File: src/rtl/hpc_avalon_host.sv
// Avalon-MM master that sequences one full testbench-wrapper run: reset pulse,
// enable, timed run, disable, settle, then read back the three result registers.
`timescale 1ns/1ps
module hpc_avalon_host #(
    parameter int WIDTH         = 32,
    parameter int READ_LATENCY  = 1,
    parameter int SETTLE_CYCLES = 4
) (
    input  logic             clk,
    input  logic             reset,
    input  logic             i_start,
    input  logic             i_abort,
    input  logic [WIDTH-1:0] i_run_len,
    output logic             o_busy,
    output logic             o_done,
    output logic [WIDTH-1:0] o_data_ctr,
    output logic [WIDTH-1:0] o_event_ctr,
    output logic [WIDTH-1:0] o_rand,
    output logic [4:0]       master_address,
    output logic             master_read,
    output logic             master_write,
    output logic [WIDTH-1:0] master_writedata,
    input  logic [WIDTH-1:0] master_readdata,
    output logic [3:0]       dbg_state
);

    typedef enum logic [3:0] {
        IDLE       = 4'd0,
        WR_RST_ON  = 4'd1,
        WR_RST_OFF = 4'd2,
        WR_EN_ON   = 4'd3,
        RUN        = 4'd4,
        WR_EN_OFF  = 4'd5,
        SETTLE     = 4'd6,
        RD_O1      = 4'd7,
        WAIT_O1    = 4'd8,
        RD_O2      = 4'd9,
        WAIT_O2    = 4'd10,
        RD_O3      = 4'd11,
        WAIT_O3    = 4'd12,
        DONE       = 4'd13
    } state_t;

    localparam logic [WIDTH-1:0] ONE         = WIDTH'(1);
    localparam logic [WIDTH-1:0] SETTLE_LAST = WIDTH'((SETTLE_CYCLES > 0) ? SETTLE_CYCLES - 1 : 0);
    localparam logic [WIDTH-1:0] RD_LAST     = WIDTH'(READ_LATENCY - 1);

    localparam logic [4:0] ADDR_CTRL  = 5'h00;
    localparam logic [4:0] ADDR_EN    = 5'h04;
    localparam logic [4:0] ADDR_DATA  = 5'h08;
    localparam logic [4:0] ADDR_EVENT = 5'h0C;
    localparam logic [4:0] ADDR_RAND  = 5'h10;

    state_t           state_q, state_d;
    logic [WIDTH-1:0] cnt_q, cnt_d;
    logic [WIDTH-1:0] run_len_q;

    logic             wr_d, rd_d;
    logic [4:0]       addr_d;
    logic [WIDTH-1:0] wdata_d;

    always_comb begin
        state_d = state_q;
        case (state_q)
            IDLE:       if (i_start) state_d = WR_RST_ON;
            WR_RST_ON:  state_d = WR_RST_OFF;
            WR_RST_OFF: state_d = WR_EN_ON;
            WR_EN_ON:   state_d = (run_len_q == '0) ? WR_EN_OFF : RUN;
            RUN:        if (i_abort || cnt_q == run_len_q - ONE) state_d = WR_EN_OFF;
            WR_EN_OFF:  state_d = (SETTLE_CYCLES == 0) ? RD_O1 : SETTLE;
            SETTLE:     if (cnt_q == SETTLE_LAST) state_d = RD_O1;
            RD_O1:      state_d = WAIT_O1;
            WAIT_O1:    if (cnt_q == RD_LAST) state_d = RD_O2;
            RD_O2:      state_d = WAIT_O2;
            WAIT_O2:    if (cnt_q == RD_LAST) state_d = RD_O3;
            RD_O3:      state_d = WAIT_O3;
            WAIT_O3:    if (cnt_q == RD_LAST) state_d = DONE;
            DONE:       state_d = IDLE;
            default:    state_d = IDLE;
        endcase
    end

    // One shared counter times RUN, SETTLE and the read waits; it restarts on every state change.
    always_comb begin
        cnt_d = '0;
        if (state_d == state_q && state_q != IDLE) cnt_d = cnt_q + ONE;
    end

    // Bus outputs are decoded from the next state so the registered command lands in the state's own cycle.
    always_comb begin
        wr_d    = 1'b0;
        rd_d    = 1'b0;
        addr_d  = '0;
        wdata_d = '0;
        case (state_d)
            WR_RST_ON:  begin wr_d = 1'b1; addr_d = ADDR_CTRL; wdata_d = ONE; end
            WR_RST_OFF: begin wr_d = 1'b1; addr_d = ADDR_CTRL; end
            WR_EN_ON:   begin wr_d = 1'b1; addr_d = ADDR_EN;   wdata_d = ONE; end
            WR_EN_OFF:  begin wr_d = 1'b1; addr_d = ADDR_EN;   end
            RD_O1:      begin rd_d = 1'b1; addr_d = ADDR_DATA;  end
            RD_O2:      begin rd_d = 1'b1; addr_d = ADDR_EVENT; end
            RD_O3:      begin rd_d = 1'b1; addr_d = ADDR_RAND;  end
            default:    ;
        endcase
    end

    always_ff @(posedge clk or negedge reset) begin
        if (!reset) begin
            state_q          <= IDLE;
            cnt_q            <= '0;
            run_len_q        <= '0;
            o_busy           <= 1'b0;
            o_done           <= 1'b0;
            master_write     <= 1'b0;
            master_read      <= 1'b0;
            master_address   <= '0;
            master_writedata <= '0;
        end else begin
            state_q          <= state_d;
            cnt_q            <= cnt_d;
            o_busy           <= (state_d != IDLE);
            o_done           <= (state_d == DONE);
            master_write     <= wr_d;
            master_read      <= rd_d;
            master_address   <= addr_d;
            master_writedata <= wdata_d;
            if (state_q == IDLE && i_start) run_len_q <= i_run_len;
        end
    end

    // Read data is valid in the last wait cycle; results hold until the next run overwrites them.
    always_ff @(posedge clk or negedge reset) begin
        if (!reset) begin
            o_data_ctr  <= '0;
            o_event_ctr <= '0;
            o_rand      <= '0;
        end else if (cnt_q == RD_LAST) begin
            if (state_q == WAIT_O1) o_data_ctr  <= master_readdata;
            if (state_q == WAIT_O2) o_event_ctr <= master_readdata;
            if (state_q == WAIT_O3) o_rand      <= master_readdata;
        end
    end

    assign dbg_state = state_q;

endmodule

File: config.mk
export PLATFORM = ihp-sg13g2
export DESIGN_NAME = hpc_avalon_host
export DESIGN_NICKNAME = d
export VERILOG_FILES = /design/src/rtl/hpc_avalon_host.sv
export SDC_FILE = /design/constraint.sdc
export NUM_CORES = 1
export LEC_CHECK = 0
export ABC_CLOCK_PERIOD_IN_PS = 3700
export BUFFER_PORTS_ARGS = -buffer_cell sg13g2_buf_4
export CAP_MARGIN = 20
export CORE_ASPECT_RATIO = 1.1
export CORE_UTILIZATION = 59
export CTS_CLUSTER_DIAMETER = 80
export DETAILED_ROUTE_END_ITERATION = 12
export GPL_ROUTABILITY_DRIVEN = 0
export PLACE_DENSITY_LB_ADDON = 0.05
export SYNTH_ARGS = -nofsm -noshare
export SYNTH_HDL_FRONTEND = slang
export SYNTH_SLANG_ARGS = --single-unit
export TNS_END_PERCENT = 30
File: constraint.sdc
create_clock -name clk -period 3.7 [get_ports clk]
set_clock_uncertainty 0.1 [all_clocks]
set_input_delay 0.37 -clock clk [delete_from_list [all_inputs] [get_ports clk]]
set_output_delay 0.37 -clock clk [all_outputs]
set_load 0.05 [all_outputs]
-- Yosys cells after proc, flatten, opt, wreduce, memory -nomap -nowiden
Index checks and enable logic that the tools add are counted.
- $add $sub $neg: 2
- equality and inequality tests: 23
- muxes and demuxes: 13
- reductions and logical operators: 15
- operator list (cell ; count):
    logical NOT 32 bit ; 2
    case mux 4 bit (13 select lines) ; 1
    adder 32 x 1 -> 32 bit (second input constant) ; 1
    == test 32 x 2 -> 1 bit (second input constant) ; 1
    == test 32 bit ; 1
    == test 4 bit (second input constant) ; 8
    two-way mux 32 bit ; 1
    subtractor 32 x 1 -> 32 bit (second input constant) ; 1
    == test 4 x 3 -> 1 bit (second input constant) ; 6
    two-way mux 4 bit ; 6
    case mux 5 bit (4 select lines) ; 1
    == test 4 x 2 -> 1 bit (second input constant) ; 4
    == test 4 x 1 -> 1 bit (second input constant) ; 2
    nonzero test 4 bit ; 2
    AND reduction 2 bit ; 3
    == test 4 bit ; 1
    logical NOT 4 bit ; 1
    two-way mux 1 bit ; 4
    OR reduction 2 bit ; 2
    OR reduction 4 bit ; 1
    OR reduction 3 bit ; 1
    logical AND 1 bit ; 2
    logical OR 1 bit ; 1
- register bits: 205
- bits of input ports: 68
- output and inout bits: 141
- logic and storage cells: 65

-- Depth between registers and ports, before layout
- depth in word-level cells: 8
- mapped depth: 13
- gate-level depth less buffers: 8

-- Worst setup path before layout
Ideal clock, no wire load.
- path type: register -> register
- start point: register run_len_q[0]
- end point: register master_address[2]
- setup time: 0.116 ns
- arrival: 1.789 ns
- path slack: 1.695 ns
- stages on the path, launching flop included: 14
- cells stage by stage: dfrbpq_1 -> buf_8 -> or4_1 -> buf_4 -> or4_1 -> buf_4 -> nor4_1 -> mux2_1 -> nor4_1 -> nand3b_1 -> nor4_2 -> buf_8 -> buf_8 -> nand2b_1
- cells in the longest elaborated chain, start to end: 8
- elaborated cells between the ends (all ways): 14
- classes of those cells: 1 x add/sub; 6 x eq/ne; 4 x mux; 3 x reduce/logical
- ends and longest elaborated chain (what ; RTL line ; source):
    start, declared ; 56 ; logic [WIDTH-1:0] run_len_q;
    start signal, assigned ; 127 ; if (state_q == IDLE && i_start) run_len_q <= i_run_len;
    subtractor 32 x 1 -> 32 bit ; 69 ; RUN: if (i_abort || cnt_q == run_len_q - ONE) state_d = WR_EN_OFF;
    == test 32 bit ; 69 ;
    logical OR 1 bit ; 69 ;
    two-way mux 4 bit ; 69 ;
    case mux 4 bit (13 select lines) (*) ; 64 ; case (state_q)
    == test 4 x 2 -> 1 bit or == test 4 x 3 -> 1 bit (tied branches) ; 95 ; case (state_d)
    OR reduction 2 bit (no source line) ; n/a ;
    case mux 5 bit (4 select lines) (*) ; 95 ;
    net addr_d[2] ; 59 ; logic [4:0] addr_d;
    end signal, assigned ; 125 ; master_address <= addr_d;
    end, declared ; 19 ; output logic [4:0] master_address,
The timed path passes the listed nets; every way through them passes the cells marked *.
A chain may end at the register's enable or synchronous reset.

-- Worst setup path after layout
- start point: register run_len_q[0]
- end point: register cnt_q[15]
- cells in the longest elaborated chain, start to end: 8
- elaborated cells between the ends (all ways): 10
- classes of those cells: 1 x add/sub; 2 x eq/ne; 4 x mux; 3 x reduce/logical
- ends and longest elaborated chain (what ; RTL line ; source):
    subtractor 32 x 1 -> 32 bit ; 69 ;
    == test 32 bit ; 69 ;
    logical OR 1 bit ; 69 ;
    two-way mux 4 bit ; 69 ;
    case mux 4 bit (13 select lines) (*) ; 64 ;
    == test 4 bit (*) ; 86 ; if (state_d == state_q && state_q != IDLE) cnt_d = cnt_q + ONE;
    logical AND 1 bit (*) ; 86 ;
    two-way mux 32 bit (*) ; 86 ;
    net cnt_d[15] ; 55 ; logic [WIDTH-1:0] cnt_q, cnt_d;
    end signal, assigned ; 120 ; cnt_q <= cnt_d;
    end, declared ; 55 ;
Marked as above.

==> run_results.csv <==
group,metric,value,unit
floorplanning,num_rows,44,
cts,clkLatencyLatePin,0.38,ns
floorplanning,die_h,204,um
route,viasPerCell,6.32,
synthesis,syn_inst,745,
route,dr_total_vias,6185,
cts,htreeDepth,5,
sta,rsz0062_at_grt,"no",
global_routing,grt_pass1_wl,48000,um
sta,drv_fanout,1,
status,violations,"max-fanout violations",
cells_and_area,final_cell_mix,"buf_4 (175), dfrbpq_1 (172), mux2_1 (134)",
placement,io_buffer_count,175,
worst_setup_path,crit_end,"cnt_q[15]",
cts,clock_sink_count,172,
worst_setup_path,end_kind,"flip-flop",
sta,final_hold_viol_count,0,
cts,clk_path_buf_depth,3,
floorplanning,die_x,188,um
cells_and_area,final_util,75.8,%
cts,numCtsBuffers,49,
sta,slew_headroom,75.7,%
sta,fin_crit,2.48,ns
sta,worst_hold_slack,0.0784,ns
sta,drv_slew,0,
route,postRouteAntennaNets,0,
route,wl,31300,um
synthesis,yosysUniqueCellTypes,33,
route,drt_iter0_drc,390,
sta,finalSetupTns,0,ns
global_routing,first_global_vias,6467,
synthesis,syn-cell-area,15300,sq um
cts,post-cts-setup-buffers,0,
cells_and_area,diodes,0,
worst_setup_path,crit_fanout,8,
pwr,p_leak,552,nW
cts,cts_root_buf,"buf_8",
worst_setup_path,startpoint,"run_len_q[0]",
route,highest_layer,"Metal4",
sta,fin_crit_sh,67.0,%
worst_hold_path,hp-class,"input port to flip-flop",
cts,cts_resized,0,
cts,hold_buffers,0,
synthesis,synth-seq-cells,172,
cts,cts_tree,"done",
run,max_cap_viol_count,0,
worst_setup_path,arrival,2.62,ns
route,dr_wl_metal3,14300,um
status,status,"complete, but fails checks",
route,first_pass_iters,4,
cells_and_area,drive_above_1_share,23.7,%
floorplanning,ios,209,
worst_setup_path,r2r_slack,1.22,ns
global_routing,grt_max_degree,17,
floorplanning,dieArea,38400,sq um
worst_setup_path,r2r-start,"run_len_q[0]",
sta,final-setup-viol-count,0,
route,metal4_length,796,um
floorplanning,core,25400,sq um
placement,place_area,17700,sq um
global_routing,antenna_found_initial,0,
cells_and_area,syn2layout_area_growth,26.1,%
route,wirelength_metal2,16300,um
global_routing,track_usage,10.9,%
synthesis,synth.yosys.warnings,1,
route,drc,0,
worst_setup_path,reg2reg_depth,10,
worst_setup_path,start_kind,"flip-flop",
sta,fmax,403,MHz
cts,cts.clk_slew.worst_paths,0.03,ns
worst_setup_path,worstPathRequired,3.84,ns
route,routedWlPerCell,32.1,um
placement,hpwlAfterDp,24600,um
cells_and_area,layout_commonest_cell,"buf_4",
pwr,power.density,452,nW/um^2
sta,tightestPinTransition,0.608,ns
synthesis,syn_area_per_cell,20.5,sq um
cells_and_area,design_area,19200,sq um
pwr,ir_worst_vdd,7450,uV
synthesis,seq_area_frac_synth,55.2,%
floorplanning,initial_utilization,60.1,%
worst_setup_path,r2r-end,"cnt_q[15]",
global_routing,gr-total-overflow,0,
worst_setup_path,critPathKind,"flip-flop to flip-flop",
floorplanning,n_tap_cell,0,
cells_and_area,nets,1036,
## synth_stat cells
library cell | count | area (sq um)
dfrbpq_1 | 172 | 8430
buf_4 | 4 | 58.1
mux2_1 | 134 | 2430
a221oi_1 | 6 | 87.1
tielo | 1 | 7.26
buf_2 | 1 | 9.07
nand3b_1 | 13 | 165
nor4_1 | 24 | 261
or2_1 | 8 | 72.6
nor3_2 | 1 | 16.3
buf_8 | 5 | 118
nand2b_1 | 4 | 36.3
a22oi_1 | 5 | 54.2
inv_1 | 12 | 65.3
and2_1 | 9 | 81.6
xnor2_1 | 33 | 479
xor2_1 | 26 | 377
and3_1 | 5 | 63.5
buf_1 | 86 | 624
nor2b_1 | 15 | 136
nor2_1 | 39 | 283
nor3_1 | 38 | 345
nand3_1 | 29 | 263
a21o_1 | 2 | 25.4
nor4_2 | 3 | 65.3
nand2_1 | 23 | 167
a21oi_1 | 11 | 99.8
or3_1 | 5 | 63.5
nand4_1 | 12 | 131
o21ai_1 | 5 | 45.4
and4_1 | 7 | 102
or4_1 | 6 | 87.1
nor2_2 | 1 | 10.9
## layer usage
metal | GRT usage, % | up-vias
Metal1 | - | 3137
Metal2 | 28.0 | 2916
Metal3 | 16.8 | 132
Metal4 | 0.116 | 0
Metal5 | 0 | -
## where the power goes
part / switching [W] / internal (W) / total [W]
Sequential: 0.000390 / 0.00354 / 0.00393
Clock: 0.000610 / 0.00129 / 0.00190
Combinational: 0.00164 / 0.00121 / 0.00285
## area by class of cell
class | count | area, sq um
Fill cell | 998 | 6150
Clock buffer | 49 | 1500
Multi-Input combinational cell | 464 | 5950
Tie cell | 33 | 240
Inverter | 12 | 65.3
Sequential cell | 172 | 8430
Timing Repair Buffer | 236 | 2990
Clock inverter | 12 | 65.3
## through the flow
| step | worst slack, ns | total power, W | std cells |
|---|---|---|---|
| floorplan | 1.69 | 0.00572 | 777 |
| global placement | 1.36 | 0.00673 | 917 |
| CTS | 1.23 | 0.00872 | 978 |
| detailed placement | 1.25 | 0.00680 | 917 |
| finish | 1.22 | 0.00869 | 978 |
| global route | 1.01 | 0.00899 | 978 |
## flip-flops by register name, indices dropped and copies added, names as in the netlist
name and cells:
cnt_q 32, o_data_ctr 32, o_event_ctr 32, o_rand 32
run_len_q 32, dbg_state 4, master_address 3, master_read 1
master_write 1, master_writedata 1, o_busy 1, o_done 1
## worst min-delay path by stage
stage	to	cells after the start	startpoint	slack, ns
final	run_len_q[0]	2	i_run_len[0]	0.08
after detailed placement	o_rand[30]	1	o_rand[30]	0.21
after global placement	o_rand[6]	1	o_rand[6]	0.21
after floorplan	run_len_q[27]	1	run_len_q[27]	0.22
after global routing	o_rand[3]	2	master_readdata[3]	0.03
after CTS	run_len_q[25]	2	i_run_len[25]	0.07
## logic make-up after synthesis
| logic type | count (synthesis) | synth area share (%) |
|---|---|---|
| and+or+nand+nor | 242 | 15.4 |
| AOI/OAI and AO/OA | 29 | 2.04 |
| xor gates and xnor gates | 59 | 5.61 |
| other | 1 | 0.0476 |
| buffers and inverters | 108 | 5.73 |
| DFF | 172 | 55.2 |
| muxes | 134 | 15.9 |
## critical path: stages (launching register included)
cell and delay, ns:
dfrbpq_1 0.23, or4_1 0.31, or4_1 0.33, nor4_2 0.26, xor2_1 0.16, a221oi_1 0.08
or3_1 0.18, nor4_2 0.21, buf_1 0.20, buf_1 0.19, nor3_1 0.08
Power figures use the tool's default switching activity.
